<file path="config.mk">
export PLATFORM = ihp-sg13g2
export DESIGN_NAME = interp_rate_ctrl_flat
export DESIGN_NICKNAME = d
export VERILOG_FILES = /design/src/rtl/interp_rate_ctrl_pkg.sv /design/src/rtl/interp_rate_ctrl_if.sv /design/src/rtl/interp_rate_ctrl_ce_gen.sv /design/src/rtl/interp_rate_ctrl.sv /design/src/flat_wrapper.sv
export SDC_FILE = /design/constraint.sdc
export NUM_CORES = 1
export LEC_CHECK = 0
export BUFFER_PORTS_ARGS = -buffer_cell sg13g2_buf_4
export CORE_ASPECT_RATIO = 1.75
export CORE_UTILIZATION = 25
export CTS_BUF_LIST = sg13g2_buf_4
export CTS_CLUSTER_SIZE = 8
export DETAILED_ROUTE_END_ITERATION = 7
export PLACE_DENSITY = 0.38
export SYNTH_ARGS = -nofsm -noshare
export SYNTH_HDL_FRONTEND = slang
export SYNTH_SLANG_ARGS = --single-unit
</file>
<file path="constraint.sdc">
create_clock -name clk -period 1.45 [get_ports clk]
set_clock_uncertainty 0.1 [all_clocks]
set_input_delay 0.29 -clock clk [delete_from_list [all_inputs] [get_ports clk]]
set_output_delay 0.29 -clock clk [all_outputs]
set_load 0.02 [all_outputs]
</file>
<file path="src/rtl/interp_rate_ctrl_pkg.sv">
// interp_ctrl_pkg: state encoding, default ratios and phase-width helper for
// the Tx interpolation rate controller.
`default_nettype none

package interp_ctrl_pkg;

  typedef enum logic [1:0] {
    ST_IDLE  = 2'd0,
    ST_FILL  = 2'd1,
    ST_RUN   = 2'd2,
    ST_DRAIN = 2'd3
  } state_t;

  localparam int DEF_RATIO_HB      = 2;
  localparam int DEF_RATIO_CIC     = 8;
  localparam int DEF_P             = DEF_RATIO_HB * DEF_RATIO_CIC;
  localparam int DEF_FILL_SAMPLES  = 12;
  localparam int DEF_DRAIN_SAMPLES = 12;
  localparam int DEF_CNT_W         = 16;

  function automatic int ph_width(input int p);
    return (p > 1) ? $clog2(p) : 1;
  endfunction

endpackage

`default_nettype wire

</file>
<file path="src/rtl/interp_rate_ctrl_if.sv">
// interp_rate_ctrl_if: control/handshake bundle of the interpolation rate controller.
// Macro INTERP_CTRL_UNDERFLOW_CNT_EN adds the saturating underflow counter.
`default_nettype none

interface interp_rate_ctrl_if
`ifdef INTERP_CTRL_UNDERFLOW_CNT_EN
  #(parameter int CNT_W = 16)
`endif
  ;
  logic       i_start;
  logic       i_stop;
  logic       i_in_valid;
  logic       i_clr_underflow;
  logic       o_in_ready;
  logic       o_ce_in;
  logic       o_ce_mid;
  logic       o_ce_out;
  logic       o_zero_stuff;
  logic       o_out_valid;
  logic       o_busy;
  logic [1:0] o_state;
  logic       o_underflow;
`ifdef INTERP_CTRL_UNDERFLOW_CNT_EN
  logic [CNT_W-1:0] o_underflow_cnt;
`endif

  modport master (
    output i_start, i_stop, i_in_valid, i_clr_underflow,
    input  o_in_ready, o_ce_in, o_ce_mid, o_ce_out, o_zero_stuff,
           o_out_valid, o_busy, o_state, o_underflow
`ifdef INTERP_CTRL_UNDERFLOW_CNT_EN
         , o_underflow_cnt
`endif
  );

  modport slave (
    input  i_start, i_stop, i_in_valid, i_clr_underflow,
    output o_in_ready, o_ce_in, o_ce_mid, o_ce_out, o_zero_stuff,
           o_out_valid, o_busy, o_state, o_underflow
`ifdef INTERP_CTRL_UNDERFLOW_CNT_EN
         , o_underflow_cnt
`endif
  );

endinterface

`default_nettype wire

</file>
<file path="src/rtl/interp_rate_ctrl_ce_gen.sv">
// interp_ce_gen: phase counter and per-stage clock-enable decode.
`default_nettype none

module interp_ce_gen
  import interp_ctrl_pkg::*;
#(
  parameter int RATIO_HB  = DEF_RATIO_HB,
  parameter int RATIO_CIC = DEF_RATIO_CIC
) (
  input  logic clk,
  input  logic rst,
  input  logic i_active,
  input  logic i_restart,
  output logic o_ce_in,
  output logic o_ce_mid,
  output logic o_ce_out,
  output logic o_boundary
);

  localparam int P     = RATIO_HB * RATIO_CIC;
  localparam int PH_W  = ph_width(P);
  localparam int MID_W = ph_width(RATIO_CIC);
  localparam logic [PH_W-1:0]  c_PH_LAST  = PH_W'(P - 1);
  localparam logic [MID_W-1:0] c_MID_LAST = MID_W'(RATIO_CIC - 1);

  logic [PH_W-1:0]  r_ph;
  logic [MID_W-1:0] r_mid;

  // r_mid runs in lockstep with r_ph so ce_mid needs no modulo; P is a multiple of RATIO_CIC
  always_ff @(posedge clk or posedge rst) begin
    if (rst) begin
      r_ph  <= '0;
      r_mid <= '0;
    end else if (i_restart) begin
      r_ph  <= '0;
      r_mid <= '0;
    end else if (i_active) begin
      r_ph  <= (r_ph == c_PH_LAST)   ? '0 : r_ph + 1'b1;
      r_mid <= (r_mid == c_MID_LAST) ? '0 : r_mid + 1'b1;
    end
  end

  assign o_ce_in    = i_active && (r_ph == '0);
  assign o_ce_mid   = i_active && (r_mid == '0);
  assign o_ce_out   = i_active;
  assign o_boundary = i_active && (r_ph == c_PH_LAST);

endmodule

`default_nettype wire

</file>
<file path="src/rtl/interp_rate_ctrl.sv">
// interp_rate_ctrl: sequences the x2 HB + x8 CIC Tx interpolation chain (fill/run/drain).
// Macro INTERP_CTRL_UNDERFLOW_CNT_EN adds o_underflow_cnt (saturating).
`default_nettype none

module interp_rate_ctrl
  import interp_ctrl_pkg::*;
#(
  parameter int RATIO_HB      = DEF_RATIO_HB,
  parameter int RATIO_CIC     = DEF_RATIO_CIC,
  parameter int FILL_SAMPLES  = DEF_FILL_SAMPLES,
  parameter int DRAIN_SAMPLES = DEF_DRAIN_SAMPLES,
  parameter int CNT_W         = DEF_CNT_W
) (
  input  logic             clk,
  input  logic             rst,
  interp_rate_ctrl_if.slave bus
);

  localparam logic [CNT_W-1:0] c_FILL_N  = CNT_W'(FILL_SAMPLES);
  localparam logic [CNT_W-1:0] c_DRAIN_N = CNT_W'(DRAIN_SAMPLES);

  state_t           r_state;
  state_t           w_state_nxt;
  logic [CNT_W-1:0] r_slot;
  logic             r_stop_pend;
  logic             r_drain_ov;
  logic             r_underflow;
  logic             w_active;
  logic             w_stream;
  logic             w_restart;
  logic             w_state_chg;
  logic             w_ce_in;
  logic             w_ce_mid;
  logic             w_ce_out;
  logic             w_boundary;
  logic             w_in_ready;
  logic             w_zero_stuff;
  logic             w_uf_event;
  logic             w_out_valid;

  assign w_active = (r_state != ST_IDLE);

  interp_ce_gen #(
    .RATIO_HB  (RATIO_HB),
    .RATIO_CIC (RATIO_CIC)
  ) u_ce_gen (
    .clk        (clk),
    .rst        (rst),
    .i_active   (w_active),
    .i_restart  (w_restart),
    .o_ce_in    (w_ce_in),
    .o_ce_mid   (w_ce_mid),
    .o_ce_out   (w_ce_out),
    .o_boundary (w_boundary)
  );

  always_comb begin
    w_state_nxt = r_state;
    unique case (r_state)
      ST_IDLE:  if (bus.i_start) w_state_nxt = ST_FILL;
      ST_FILL: begin
        if (w_boundary) begin
          if (r_stop_pend)          w_state_nxt = ST_DRAIN;
          else if (r_slot >= c_FILL_N) w_state_nxt = ST_RUN;
        end
      end
      ST_RUN:   if (w_boundary && r_stop_pend) w_state_nxt = ST_DRAIN;
      ST_DRAIN: if (w_boundary && (r_slot >= c_DRAIN_N)) w_state_nxt = ST_IDLE;
      default:  w_state_nxt = ST_IDLE;
    endcase
  end

  always_comb begin
    w_stream     = (r_state == ST_FILL) || (r_state == ST_RUN);
    w_restart    = (r_state == ST_IDLE) && (w_state_nxt == ST_FILL);
    w_state_chg  = (w_state_nxt != r_state);
    w_in_ready   = w_ce_in && w_stream;
    w_zero_stuff = 1'b0;
    if (r_state == ST_DRAIN)
      w_zero_stuff = w_ce_in;
    else if (w_stream)
      w_zero_stuff = w_ce_in && !bus.i_in_valid;
    w_uf_event   = (r_state == ST_RUN) && w_zero_stuff;
    // A drain entered straight from FILL flushes a pipeline that never produced valid output
    w_out_valid  = (r_state == ST_RUN) || ((r_state == ST_DRAIN) && r_drain_ov);
  end

  always_ff @(posedge clk or posedge rst) begin
    if (rst) begin
      r_state     <= ST_IDLE;
      r_slot      <= '0;
      r_stop_pend <= 1'b0;
      r_drain_ov  <= 1'b0;
      r_underflow <= 1'b0;
    end else begin
      r_state <= w_state_nxt;
      if (w_state_chg) begin
        r_slot      <= '0;
        r_stop_pend <= 1'b0;
        r_drain_ov  <= (r_state == ST_RUN);
      end else begin
        if (w_ce_in)               r_slot      <= r_slot + 1'b1;
        if (bus.i_stop && w_stream) r_stop_pend <= 1'b1;
      end
      if (w_uf_event)               r_underflow <= 1'b1;
      else if (bus.i_clr_underflow) r_underflow <= 1'b0;
    end
  end

`ifdef INTERP_CTRL_UNDERFLOW_CNT_EN
  logic [CNT_W-1:0] r_uf_cnt;

  always_ff @(posedge clk or posedge rst) begin
    if (rst) begin
      r_uf_cnt <= '0;
    end else if (w_uf_event) begin
      if (bus.i_clr_underflow)  r_uf_cnt <= CNT_W'(1);
      else if (r_uf_cnt != '1)  r_uf_cnt <= r_uf_cnt + 1'b1;
    end else if (bus.i_clr_underflow) begin
      r_uf_cnt <= '0;
    end
  end

  assign bus.o_underflow_cnt = r_uf_cnt;
`endif

  assign bus.o_in_ready   = w_in_ready;
  assign bus.o_ce_in      = w_ce_in;
  assign bus.o_ce_mid     = w_ce_mid;
  assign bus.o_ce_out     = w_ce_out;
  assign bus.o_zero_stuff = w_zero_stuff;
  assign bus.o_out_valid  = w_out_valid;
  assign bus.o_busy       = w_active;
  assign bus.o_state      = r_state;
  assign bus.o_underflow  = r_underflow;

endmodule

`default_nettype wire

</file>
<file path="src/flat_wrapper.sv">
// flat-port wrapper written by rule: the top's interface ports become plain ports
module interp_rate_ctrl_flat import interp_ctrl_pkg::*;
#(
  parameter int RATIO_HB      = DEF_RATIO_HB,
  parameter int RATIO_CIC     = DEF_RATIO_CIC,
  parameter int FILL_SAMPLES  = DEF_FILL_SAMPLES,
  parameter int DRAIN_SAMPLES = DEF_DRAIN_SAMPLES,
  parameter int CNT_W         = DEF_CNT_W
)
  (clk, rst, bus_i_start, bus_i_stop, bus_i_in_valid, bus_i_clr_underflow, bus_o_in_ready, bus_o_ce_in, bus_o_ce_mid, bus_o_ce_out, bus_o_zero_stuff, bus_o_out_valid, bus_o_busy, bus_o_state, bus_o_underflow);
  interp_rate_ctrl_if bus_i ();
  input  logic clk;
  input  logic rst;
  input wire logic [$bits(bus_i.i_start)-1:0] bus_i_start;
  input wire logic [$bits(bus_i.i_stop)-1:0] bus_i_stop;
  input wire logic [$bits(bus_i.i_in_valid)-1:0] bus_i_in_valid;
  input wire logic [$bits(bus_i.i_clr_underflow)-1:0] bus_i_clr_underflow;
  output wire logic [$bits(bus_i.o_in_ready)-1:0] bus_o_in_ready;
  output wire logic [$bits(bus_i.o_ce_in)-1:0] bus_o_ce_in;
  output wire logic [$bits(bus_i.o_ce_mid)-1:0] bus_o_ce_mid;
  output wire logic [$bits(bus_i.o_ce_out)-1:0] bus_o_ce_out;
  output wire logic [$bits(bus_i.o_zero_stuff)-1:0] bus_o_zero_stuff;
  output wire logic [$bits(bus_i.o_out_valid)-1:0] bus_o_out_valid;
  output wire logic [$bits(bus_i.o_busy)-1:0] bus_o_busy;
  output wire logic [$bits(bus_i.o_state)-1:0] bus_o_state;
  output wire logic [$bits(bus_i.o_underflow)-1:0] bus_o_underflow;
  assign bus_i.i_start = bus_i_start;
  assign bus_i.i_stop = bus_i_stop;
  assign bus_i.i_in_valid = bus_i_in_valid;
  assign bus_i.i_clr_underflow = bus_i_clr_underflow;
  assign bus_o_in_ready = bus_i.o_in_ready;
  assign bus_o_ce_in = bus_i.o_ce_in;
  assign bus_o_ce_mid = bus_i.o_ce_mid;
  assign bus_o_ce_out = bus_i.o_ce_out;
  assign bus_o_zero_stuff = bus_i.o_zero_stuff;
  assign bus_o_out_valid = bus_i.o_out_valid;
  assign bus_o_busy = bus_i.o_busy;
  assign bus_o_state = bus_i.o_state;
  assign bus_o_underflow = bus_i.o_underflow;
  interp_rate_ctrl #(.RATIO_HB(RATIO_HB), .RATIO_CIC(RATIO_CIC), .FILL_SAMPLES(FILL_SAMPLES), .DRAIN_SAMPLES(DRAIN_SAMPLES), .CNT_W(CNT_W)) u_core (.clk(clk), .rst(rst), .bus(bus_i));
endmodule
</file>
==> impl_metrics.py, run 1 <==
metrics = {
    "synthesis": {
        "xor_xnor_portion_of_the_synthesized_cell_area_pct": 8.169,
        "combinational_family_with_the_most_area_after_synthesis": "simple AND/OR/NAND/NOR gates",
        "seq_area_frac_synth_pct": 51.47,
        "synth-seq-cells": 28,
        "synth-simple-area-share_pct": 24.37,
        "synth_ff_type": "dfrbpq_1",
        "post-synth-top-area-fraction_pct": 51.47,
        "yosys_warnings": 1,
        "synthesis.nets": 166,
        "yosysTopAreaCell": "dfrbpq_1",
        "muxShareOfSynthArea_pct": 0,
        "post_synth.cell_area_avg_um2": 16.66,
        "compound_gate_portion_of_the_synthesized_area_pct": 11.09,
        "synthCells": 160,
        "synth_area_mm2": 0.002665,
        "synth.area.top_cells": "dfrbpq_1 51%, xnor2_1 6.0%, nor2_1 5.7%",
        "count_of_distinct_cell_types_in_the_synthesized_netlist": 30,
    },
    "power_and_ir_drop": {
        "vdd_ir_drop_max_mv": 3.319,
        "p_total_mw": 1.388,
        "power.leakage_nw": 450.8,
        "p_per_area_mw_per_mm2": 436.8,
    },
    "drt": {
        "vias": 1176,
        "routed_wl_metal3_um": 1712,
        "detail_route.vias_per_cell": 5.737,
        "dr.pass1.iters": 4,
        "drc": 0,
        "routed_wl_per_cell_um": 25.17,
        "route.layer.metal2.wl_um": 3301,
        "postRouteWirelength_um": 5160,
        "detailroute.wirelength.metal4_um": 146,
        "antenna_violating_nets_post_route": 0,
        "initialDrtViolationCount": 44,
    },
    "worst_setup_path": {
        "critPathLaunchType": "flip-flop",
        "critical_path.slowest_cell": "dfrbpq_2",
        "slowest_delay_ps": 190,
        "crit_arrival_ps": 970,
        "critical_path_required_ps": 1060,
        "worstSetupEndpointType": "output port",
        "timing.critical_path.cells": "nor4_2 -> buf_2 -> and2_2 -> and2_2 -> buf_8",
        "critical_path.max_fanout": 3,
        "timing.critical_path.mode_cell": "and2_2",
        "worst-setup-path-type": "flip-flop to output port",
    },
    "clock_network": {
        "clock_sink_count": 28,
        "clk_transition_reported_paths_ps": 50,
        "numCtsBuffers": 5,
        "clock_tree.buffer_depth": 2,
        "cts.root.buffer_cell": "buf_4",
        "clk_latency_ps": 200,
        "tritoncts": "built",
        "cts_htree_levels": 2,
    },
    "grt": {
        "wire_length_of_the_first_global_routing_pass_um": 8301,
        "global_route.usage.total_pct": 4.022,
        "grt_pass1_vias": 1207,
        "grt_overflow_total": 0,
        "antenna_found_initial": 0,
        "pin_count_of_the_biggest_net_entering_global_routing": 9,
    },
    "place": {
        "number_of_cells_after_detailed_placement": 190,
        "port_buffers": 15,
        "post-dp-hpwl_um": 4045,
        "gp_congestion": 0.4707,
        "detailedPlace.worstSlack_ps": 42.94,
        "placement.cell_area_mm2": 0.002977,
    },
    "floorplanning": {
        "floorplan_die_area_mm2": 0.01940,
        "die-width_um": 113.1,
        "floorplan.initialDensity_pct": 25.91,
        "fp-row-count": 35,
        "floorplan.die.height_um": 171.6,
        "ios": 16,
        "tap_cell_count": 0,
        "fp.coreArea_mm2": 0.01029,
    },
    "timing": {
        "finalHoldViolations": 0,
        "period_minus_slack_ps": 1363,
        "achievable-frequency_mhz": 733.9,
        "finalSetupViolCount": 0,
        "timing_worst_slew_pin_value_ps": 265.4,
        "worst_slew_margin_rel_pct": 89.42,
        "drv_slew": 0,
        "fin_setup_tns_ps": 0,
        "period_share_pct": 93.97,
        "max_fanout_violation_count": 0,
        "timing.final.ws_setup_ps": 87.50,
    },
    "run_status": {
        "run_status": "finished, final reports clean",
    },
    "cells_and_area": {
        "layout.cells.most_common": "buf_1",
        "final_area_mm2": 0.003177,
        "fin_nets": 213,
        "drive_gt1_share_pct": 20.49,
        "insertedDiodeCount": 0,
        "layout_common_cells": "24 x buf_1, 23 x dfrbpq_1, 20 x nor2_1, 20 x buf_4, 14 x o21ai_1",
        "layoutNonFillerInstCount": 205,
        "signed_area_change_from_the_synthesized_netlist_to_the_final_layout_pct": 19.20,
    },
    "run": {
        "cap_viol_max_count": 0,
    },
    "min_path": {
        "holdCritPathClass": "primary input to flip-flop",
    },
}
## final timing paths
path	from	endpoint	slack, ps	cells after the start
max in group asynchronous	rst	u_core.r_slot[9]	630	3
min in group asynchronous	rst	u_core.r_slot[13]	330	2
setup reg to reg	u_core.r_slot[5]	u_core.r_slot[14]	100	6
hold / removal	bus_i_stop	u_core.r_stop_pend	180	3
hold reg to reg	u_core.r_stop_pend	u_core.r_stop_pend	230	2
setup / recovery	u_core.u_ce_gen.r_ph[0]	bus_o_zero_stuff	90	5
## per-stage QoR
stage               utilization, %  hold slack, ps
floorplan                        -           182.6
global placement             28.94           212.0
detailed placement           28.94           222.3
CTS                          29.68           176.0
global route                 30.88           177.8
finish                       30.88           180.5
## synth_stat cells (2+ instances only)
cell / instances
dfrbpq_1: 28
nor2_1: 21
o21ai_1: 14
nand2_1: 13
inv_1: 12
xnor2_1: 11
a21oi_1: 8
a21o_1: 5
and2_1: 5
nand3b_1: 4
nor2b_1: 4
nor4_1: 4
xor2_1: 4
a22oi_1: 3
nand4_1: 3
nor3_1: 3
or2_1: 3
nand3_1: 2
nor4_2: 2
## critical path, delay by kind of cell, from the launching register on
family                 cells  cell delay, ps
flip-flops                 1             190
buffers and inverters      2             190
AND/OR/NAND/NOR            3             390
## metal layers
| metal | up-vias | global-route usage [%] | part of all wire (%) |
|---|---|---|---|
| Metal3 | 14 | 4.939 | 33 |
| Metal2 | 506 | 11.96 | 64 |
| Metal4 | 0 | 0 | 2.8 |
| Metal1 | 656 | - | - |
| Metal5 | - | 0 | 0 |
## power by group
part | internal [mW] | total, mW | switching (mW)
logic | 0.0238 | 0.0551 | 0.0313
registers | 1.03 | 1.04 | 0.00938
clock network | 0.128 | 0.293 | 0.164
## area by class of cell
type	count	area, um^2
clock buffers	5	72.58
fillers	729	7111
inverters	13	76.20
multi-input cells	115	1196
flip-flops and latches	28	1381
repair buffers	44	451.8
## registers in the layout, indices dropped and copies added (netlist names)
name                    cells
u_core.bus.o_state          2
u_core.bus.o_underflow      1
u_core.r_stop_pend          1
u_core.r_drain_ov           1
u_core.u_ce_gen.r_mid       3
u_core.u_ce_gen.r_ph        4
u_core.r_slot              16
## timing repair
action / CTS / global route
setup buffers: 0 / 10
setup endpoints to repair: 3 / 18
gates cloned: 0 / 0
hold buffers: 0 / 0
pin swaps: 0 / 5
gates resized for setup: 2 / 12
## cells by family after synthesis
logic type | Yosys count
simple gates | 70
flops | 28
buf+inv | 17
compound gates | 30
xor+xnor | 15
Power figures use the tool's default switching activity.
==> run 2, diff against run 1 <==
--- a/config.mk
+++ b/config.mk
@@ -11,7 +11,9 @@
 export CTS_BUF_LIST = sg13g2_buf_4
 export CTS_CLUSTER_SIZE = 8
 export DETAILED_ROUTE_END_ITERATION = 7
-export PLACE_DENSITY = 0.38
+export PLACE_DENSITY = 0.37
+export RECOVER_POWER = 25
 export SYNTH_ARGS = -nofsm -noshare
 export SYNTH_HDL_FRONTEND = slang
+export SYNTH_HIERARCHICAL = 1
 export SYNTH_SLANG_ARGS = --single-unit
==> constraint.sdc (replaced) <==
create_clock -name clk -period 1.3 [get_ports clk]
set_clock_uncertainty 0.1 [all_clocks]
set_input_delay 0.26 -clock clk [delete_from_list [all_inputs] [get_ports clk]]
set_output_delay 0.26 -clock clk [all_outputs]
set_load 0.02 [all_outputs]
==> run 2 against run 1 <==
  * The run now ends with negative setup slack unresolved
  * Worst setup slack got worse by 150 ps
  * Combinational power rose to 15 times the previous value
  * First-iteration DRC count up 52%
  * Critical path depth unchanged
  * Non-clock buffer count increased by 22
  * Synthesized area is 3.1% higher
  * Register-to-register slack got worse by 160 ps
  * Via count rose by 8.5%
  * Critical endpoint is now bus_o_in_ready
  * Largest cell class unchanged
==> impl_metrics.py, run 2 <==
metrics = {
    "floorplanning": {
        "fp-row-count": 36,
        "floorplan.die.height_um": 173.7,
        "ios": 16,
        "die-width_um": 114.3,
        "floorplan_die_area_mm2": 0.01985,
        "floorplan.initialDensity_pct": 25.66,
        "fp.coreArea_mm2": 0.01071,
        "tap_cell_count": 0,
    },
    "synthesis": {
        "yosysTopAreaCell": "dfrbpq_1",
        "seq_area_frac_synth_pct": 49.90,
        "synthesis.nets": 162,
        "synth.area.top_cells": "dfrbpq_1 50%, xnor2_1 6.9%, xor2_1 4.8%",
        "post_synth.cell_area_avg_um2": 17.62,
        "count_of_distinct_cell_types_in_the_synthesized_netlist": 28,
        "synth_area_mm2": 0.002749,
        "synthCells": 156,
        "post-synth-top-area-fraction_pct": 49.90,
        "synth-seq-cells": 28,
        "synth_ff_type": "dfrbpq_1",
        "yosys_warnings": 5,
        "synth_top_cells_by_count": "28 x dfrbpq_1, 17 x nor2_1, 13 x xnor2_1",
        "most_repeated_cell_in_the_gate_level_netlist_after_synthesis": "dfrbpq_1",
    },
    "clock_network": {
        "clk_transition_reported_paths_ps": 60,
        "cts_htree_levels": 2,
        "tritoncts": "built",
        "clock_sink_count": 28,
        "clock_tree.buffer_depth": 2,
        "cts.root.buffer_cell": "buf_4",
        "numCtsBuffers": 5,
        "clk_latency_ps": 200,
    },
    "worst_setup_path": {
        "critical_path.max_fanout": 4,
        "critical_path_required_ps": 940,
        "worstRegToRegCells": 7,
        "critPathLaunchType": "flip-flop",
        "worstSetupEndpointType": "output port",
        "worst-setup-path-type": "flip-flop to output port",
        "reg2reg_slack_ps": -60,
        "timing.critical_path.cells": "or2_1 -> nor4_2 -> buf_2 -> and2_2 -> buf_8",
        "slowest_delay_ps": 190,
        "critical_path.slowest_cell": "dfrbpq_1",
        "crit_arrival_ps": 1010,
    },
    "power_and_ir_drop": {
        "vdd_ir_drop_max_mv": 4.086,
        "p_total_mw": 2.772,
        "p_per_area_mw_per_mm2": 771.5,
        "power.leakage_nw": 458.8,
    },
    "cells_and_area": {
        "reg_top3": "u_core/r_slot: 16 flops, u_core/u_ce_gen/r_ph: 4 flops, u_core/u_ce_gen/r_mid: 3 flops",
        "drive_gt1_share_pct": 31.56,
        "fin_nets": 230,
        "largest_register": "u_core/r_slot",
        "insertedDiodeCount": 0,
        "layout.cells.most_common": "buf_1",
        "signed_area_change_from_the_synthesized_netlist_to_the_final_layout_pct": 30.69,
        "largest_reg_flops": 16,
        "layout_common_cells": "33 x buf_1, 26 x dfrbpq_1, 17 x buf_4, 16 x nor2_2, 13 x xnor2_1",
    },
    "timing": {
        "finalSetupViolCount": 13,
        "timing_worst_slew_pin_value_ps": 216.5,
        "final_layout_worst_hold_slack_ps": 158.7,
        "max_fanout_violation_count": 0,
        "finalHoldViolations": 0,
        "period_share_pct": 105.1,
        "worst_slew_margin_rel_pct": 91.37,
        "rsz0062_at_grt": "true",
        "drv_slew": 0,
        "timing.final.ws_setup_ps": -66.62,
        "achievable-frequency_mhz": 731.7,
        "period_minus_slack_ps": 1367,
    },
    "grt": {
        "pin_count_of_the_biggest_net_entering_global_routing": 9,
        "wire_length_of_the_first_global_routing_pass_um": 8596,
        "grt_overflow_total": 0,
        "grt_pass1_vias": 1321,
        "antenna_found_initial": 0,
        "global_route.usage.total_pct": 3.943,
    },
    "drt": {
        "postRouteWirelength_um": 5354,
        "dr.pass1.iters": 4,
        "initialDrtViolationCount": 67,
        "antenna_violating_nets_post_route": 0,
        "routed_wl_per_cell_um": 23.80,
        "drc": 0,
        "vias": 1276,
        "detail_route.vias_per_cell": 5.671,
    },
    "run": {
        "cap_viol_max_count": 0,
    },
    "place": {
        "gp_congestion": 0.4355,
        "post-dp-hpwl_um": 4165,
        "port_buffers": 15,
    },
    "run_status": {
        "failed_checks": "negative setup slack",
        "run_status": "finished with violations",
    },
    "min_path": {
        "min_delay_path_depth": 3,
        "holdCritPathClass": "primary input to flip-flop",
    },
}
run 2: logic make-up (layout without fill, tap and decap cells):
family / Yosys count / after routing / synth area share [%]
buffers and inverters: 15 / 84 / 5.545
flip-flops: 28 / 28 / 49.90
XOR/XNOR: 22 / 22 / 11.62
AO/OA/AOI/OAI: 14 / 14 / 4.817
AND/OR/NAND/NOR: 77 / 77 / 28.12
run 2: path summary, 6_finish.rpt:
check,from,end
hold / removal,bus_i_stop,u_core/r_stop_pend
max in group asynchronous,rst,u_core/r_stop_pend
setup reg to reg,u_core/u_ce_gen/r_ph[1],u_core/r_slot[15]
setup / recovery,u_core/u_ce_gen/r_ph[1],bus_o_in_ready
hold reg to reg,u_core/r_drain_ov,u_core/r_drain_ov
min in group asynchronous,rst,u_core/u_ce_gen/r_mid[0]
run 2: final cells by class:
type / instances / area, um^2
inverters: 10 / 70.76
clock buffers: 5 / 72.58
flip-flops and latches: 28 / 1375
clock inverters: 3 / 16.33
fillers: 734 / 7120
repair buffers: 66 / 725.8
multi-input cells: 113 / 1332
run 2: power by group:
group	internal, mW	switching (mW)
logic	0.438	0.407
registers	1.46	0.117
clock network	0.150	0.200
run 2: stage by stage:
| stage | std cells | area, um^2 | setup slack, ps | util [%] | TNS [ps] |
|---|---|---|---|---|---|
| 6_report | 225 | 3593 | -66.62 | 33.54 | -478.9 |
| 4_1_cts | 222 | 3516 | -79.08 | 32.83 | -697.4 |
| 3_3_place_gp | 200 | 3275 | -10.48 | 30.57 | -10.48 |
| 5_1_grt | 225 | 3593 | -168.5 | 33.54 | -2282 |
| 3_5_place_dp | 200 | 3275 | -53.38 | 30.57 | -347.0 |
| 2_1_floorplan | 156 | 2854 | -321.1 | - | -3208 |
run 2: critical path, delay by kind of cell (launching register included):
| family | cells | cell delay [ps] |
|---|---|---|
| buffers and inverters | 2 | 220 |
| flip-flops | 1 | 190 |
| AND/OR/NAND/NOR | 3 | 390 |
run 2: repair_timing:
item                       4_1_cts  5_1_grt
gates resized for setup          8       13
hold buffers                     0        0
setup endpoints to repair       21       23
hold endpoints to repair         0        0
setup buffers                   14        5
pin swaps                        9       17
run 2: layer usage:
metal	vias up	global-route usage [%]	wire, um
Metal5	-	0	0
Metal4	0	0.2048	106
Metal3	17	4.804	1824
Metal2	567	11.38	3422
Metal1	692	-	-
==> run 3, diff against run 2 <==
--- a/config.mk
+++ b/config.mk
@@ -8,7 +8,7 @@
 export BUFFER_PORTS_ARGS = -buffer_cell sg13g2_buf_4
 export CORE_ASPECT_RATIO = 1.75
 export CORE_UTILIZATION = 25
-export CTS_BUF_LIST = sg13g2_buf_4
+export CTS_BUF_LIST = sg13g2_buf_16
 export CTS_CLUSTER_SIZE = 8
 export DETAILED_ROUTE_END_ITERATION = 7
 export PLACE_DENSITY = 0.37
==> run 3 against run 2 <==
  * The flow still finishes with violations (negative setup slack)
  * Critical path depth increased by 3
  * Design area is 2.8% higher
  * Global-route usage barely moved
  * Highest routed layer unchanged
==> impl_metrics.py, run 3 (synthesis gave the netlist of run 2 again) <==
metrics = {
    "run_status": {
        "run_status": "finished with violations",
        "failed_checks": "negative setup slack",
    },
    "drt": {
        "detail_route.vias_per_cell": 5.575,
        "routed_wl_metal3_um": 1781,
        "detailroute.wirelength.metal4_um": 20,
        "drc": 0,
        "initialDrtViolationCount": 42,
        "vias": 1260,
        "dr.max_layer_used": "Metal4",
        "dr.pass1.iters": 4,
        "antenna_violating_nets_post_route": 0,
        "route.layer.metal2.wl_um": 3530,
        "postRouteWirelength_um": 5332,
        "routed_wl_per_cell_um": 23.59,
    },
    "floorplanning": {
        "floorplan.initialDensity_pct": 25.66,
        "fp.coreArea_mm2": 0.01071,
        "tap_cell_count": 0,
        "ios": 16,
        "die-width_um": 114.3,
        "fp-row-count": 36,
        "floorplan_die_area_mm2": 0.01985,
        "floorplan.die.height_um": 173.7,
    },
    "grt": {
        "antenna_found_initial": 0,
        "pin_count_of_the_biggest_net_entering_global_routing": 9,
        "grt_pass1_vias": 1316,
        "global_route.usage.total_pct": 3.922,
        "wire_length_of_the_first_global_routing_pass_um": 8625,
        "grt_overflow_total": 0,
    },
    "place": {
        "number_of_cells_after_detailed_placement": 200,
        "gp_congestion": 0.4355,
        "placement.cell_area_mm2": 0.003275,
        "post-dp-hpwl_um": 4165,
        "port_buffers": 15,
    },
    "worst_setup_path": {
        "crit_arrival_ps": 1250,
        "critical_path_required_ps": 1210,
        "critPathLaunchType": "flip-flop",
        "worst-setup-path-type": "flip-flop to flip-flop",
        "timing.critical_path.cells": "nor2_2 -> inv_4 -> inv_4 -> nor4_2 -> and4_2 -> nand4_1 -> or3_1 -> a21oi_1",
        "worstSetupEndpointType": "flip-flop",
        "slowest_delay_ps": 240,
        "critical_path.max_fanout": 4,
        "critical_path.slowest_cell": "and4_2",
        "timing.critical_path.mode_cell": "inv_4",
    },
    "power_and_ir_drop": {
        "netSwitchingFraction_pct": 24.04,
        "p_seq_share_pct": 49.1,
        "cell_internal_pwr_mw": 2.450,
        "total_switching_power_mw": 0.7755,
        "power_frac_comb_pct": 25.2,
        "p_clk_share_pct": 25.7,
        "vdd_ir_drop_max_mv": 3.416,
        "p_per_area_mw_per_mm2": 873.8,
        "power.leakage_nw": 454.9,
    },
    "timing": {
        "timing_worst_slew_pin_value_ps": 228.6,
        "period_minus_slack_ps": 1342,
        "finalSetupViolCount": 10,
        "period_share_pct": 103.2,
        "timing.final.ws_setup_ps": -41.71,
        "drv_slew": 0,
        "worst_slew_margin_rel_pct": 90.88,
        "max_fanout_violation_count": 0,
        "final_layout_worst_hold_slack_ps": 205.3,
        "rsz0062_at_grt": "true",
        "achievable-frequency_mhz": 745.3,
        "finalHoldViolations": 0,
    },
    "cells_and_area": {
        "layoutNonFillerInstCount": 226,
        "multi_input_comb_area_mm2": 0.001310,
        "insertedDiodeCount": 0,
        "reg_top3": "u_core/r_slot: 16 flops, u_core/u_ce_gen/r_ph: 4 flops, u_core/u_ce_gen/r_mid: 3 flops",
        "filler_cell_count": 730,
        "layout.cells.most_common": "buf_1",
        "sequential_cell_area_mm2": 0.001375,
        "layout_common_cells": "40 x buf_1, 26 x dfrbpq_1, 14 x nor2_2, 13 x xnor2_1, 13 x nor2_1",
        "largest_reg_flops": 16,
        "signed_area_change_from_the_synthesized_netlist_to_the_final_layout_pct": 34.32,
        "final_area_mm2": 0.003692,
        "fin_nets": 231,
        "drive_gt1_share_pct": 27.43,
        "largest_register": "u_core/r_slot",
        "post-route-util_pct": 34.47,
    },
    "clock_network": {
        "tritoncts": "built",
        "clock_tree.buffer_depth": 2,
        "clk_latency_ps": 140,
        "clk_transition_reported_paths_ps": 20,
        "cts_htree_levels": 2,
        "numCtsBuffers": 5,
        "cts.root.buffer_cell": "buf_16",
        "clock_sink_count": 28,
    },
    "min_path": {
        "holdCritPathClass": "flip-flop to flip-flop",
    },
    "run": {
        "cap_viol_max_count": 0,
    },
}
-- run 3: final cells by class --
type	instances	area share (%)
Sequential cell	28	37.25
Multi-Input combinational cell	113	35.48
Clock buffer	5	6.143
Inverter	10	1.916
Clock inverter	3	0.4423
Timing Repair Buffer	67	18.77
-- run 3: final timing paths --
check | start | endpoint | slack [ps] | cells after the start
min reg2reg | u_core/r_stop_pend | u_core/r_stop_pend | 210 | 2
min in group asynchronous | rst | u_core/u_ce_gen/r_mid[0] | 550 | 2
max in group asynchronous | rst | u_core/r_slot[0] | 350 | 3
max reg2reg | u_core/bus.o_state[0] | u_core/r_slot[15] | -40 | 8
min | u_core/r_stop_pend | u_core/r_stop_pend | 210 | 2
max | u_core/bus.o_state[0] | u_core/r_slot[15] | -40 | 8
-- run 3: what timing repair did --
item,4_1_cts,5_1_grt
pin swaps,8,2
resized for setup,7,2
setup buffers,16,2
hold buffers,0,0
endpoints found under the setup margin,20,22
-- run 3: critical path, delay by kind of cell (launching register included) --
family | cells | cell delay (ps)
AOI/OAI and AO/OA | 1 | 60
buffers and inverters | 2 | 50
DFF | 1 | 180
and+or+nand+nor | 5 | 800
-- run 3: per-stage QoR --
step | setup slack [ps] | total power, mW | TNS [ps]
global placement | -10.48 | 2.307 | -10.48
detailed placement | -53.38 | 2.324 | -347.0
CTS | -61.19 | 3.245 | -487.2
finish | -41.71 | 3.226 | -149.0
global route | -133.7 | 3.387 | -2330
floorplan | -321.1 | 2.040 | -3208
-- run 3: per-layer routing --
| metal | vias to the layer above | track usage (%) |
|---|---|---|
| Metal1 | 692 | - |
| Metal2 | 560 | 11.65 |
| Metal3 | 8 | 4.674 |
| Metal4 | 0 | 0 |
| Metal5 | - | 0 |
-- run 3: power groups by stage --
stage	Clock [mW]	Combinational, mW	Sequential (mW)
after global placement	0	0.720	1.59
after detailed placement	0	0.730	1.59
after global routing	0.874	0.907	1.61
final	0.829	0.814	1.58
after CTS	0.843	0.819	1.58
after floorplan	0	0.435	1.60
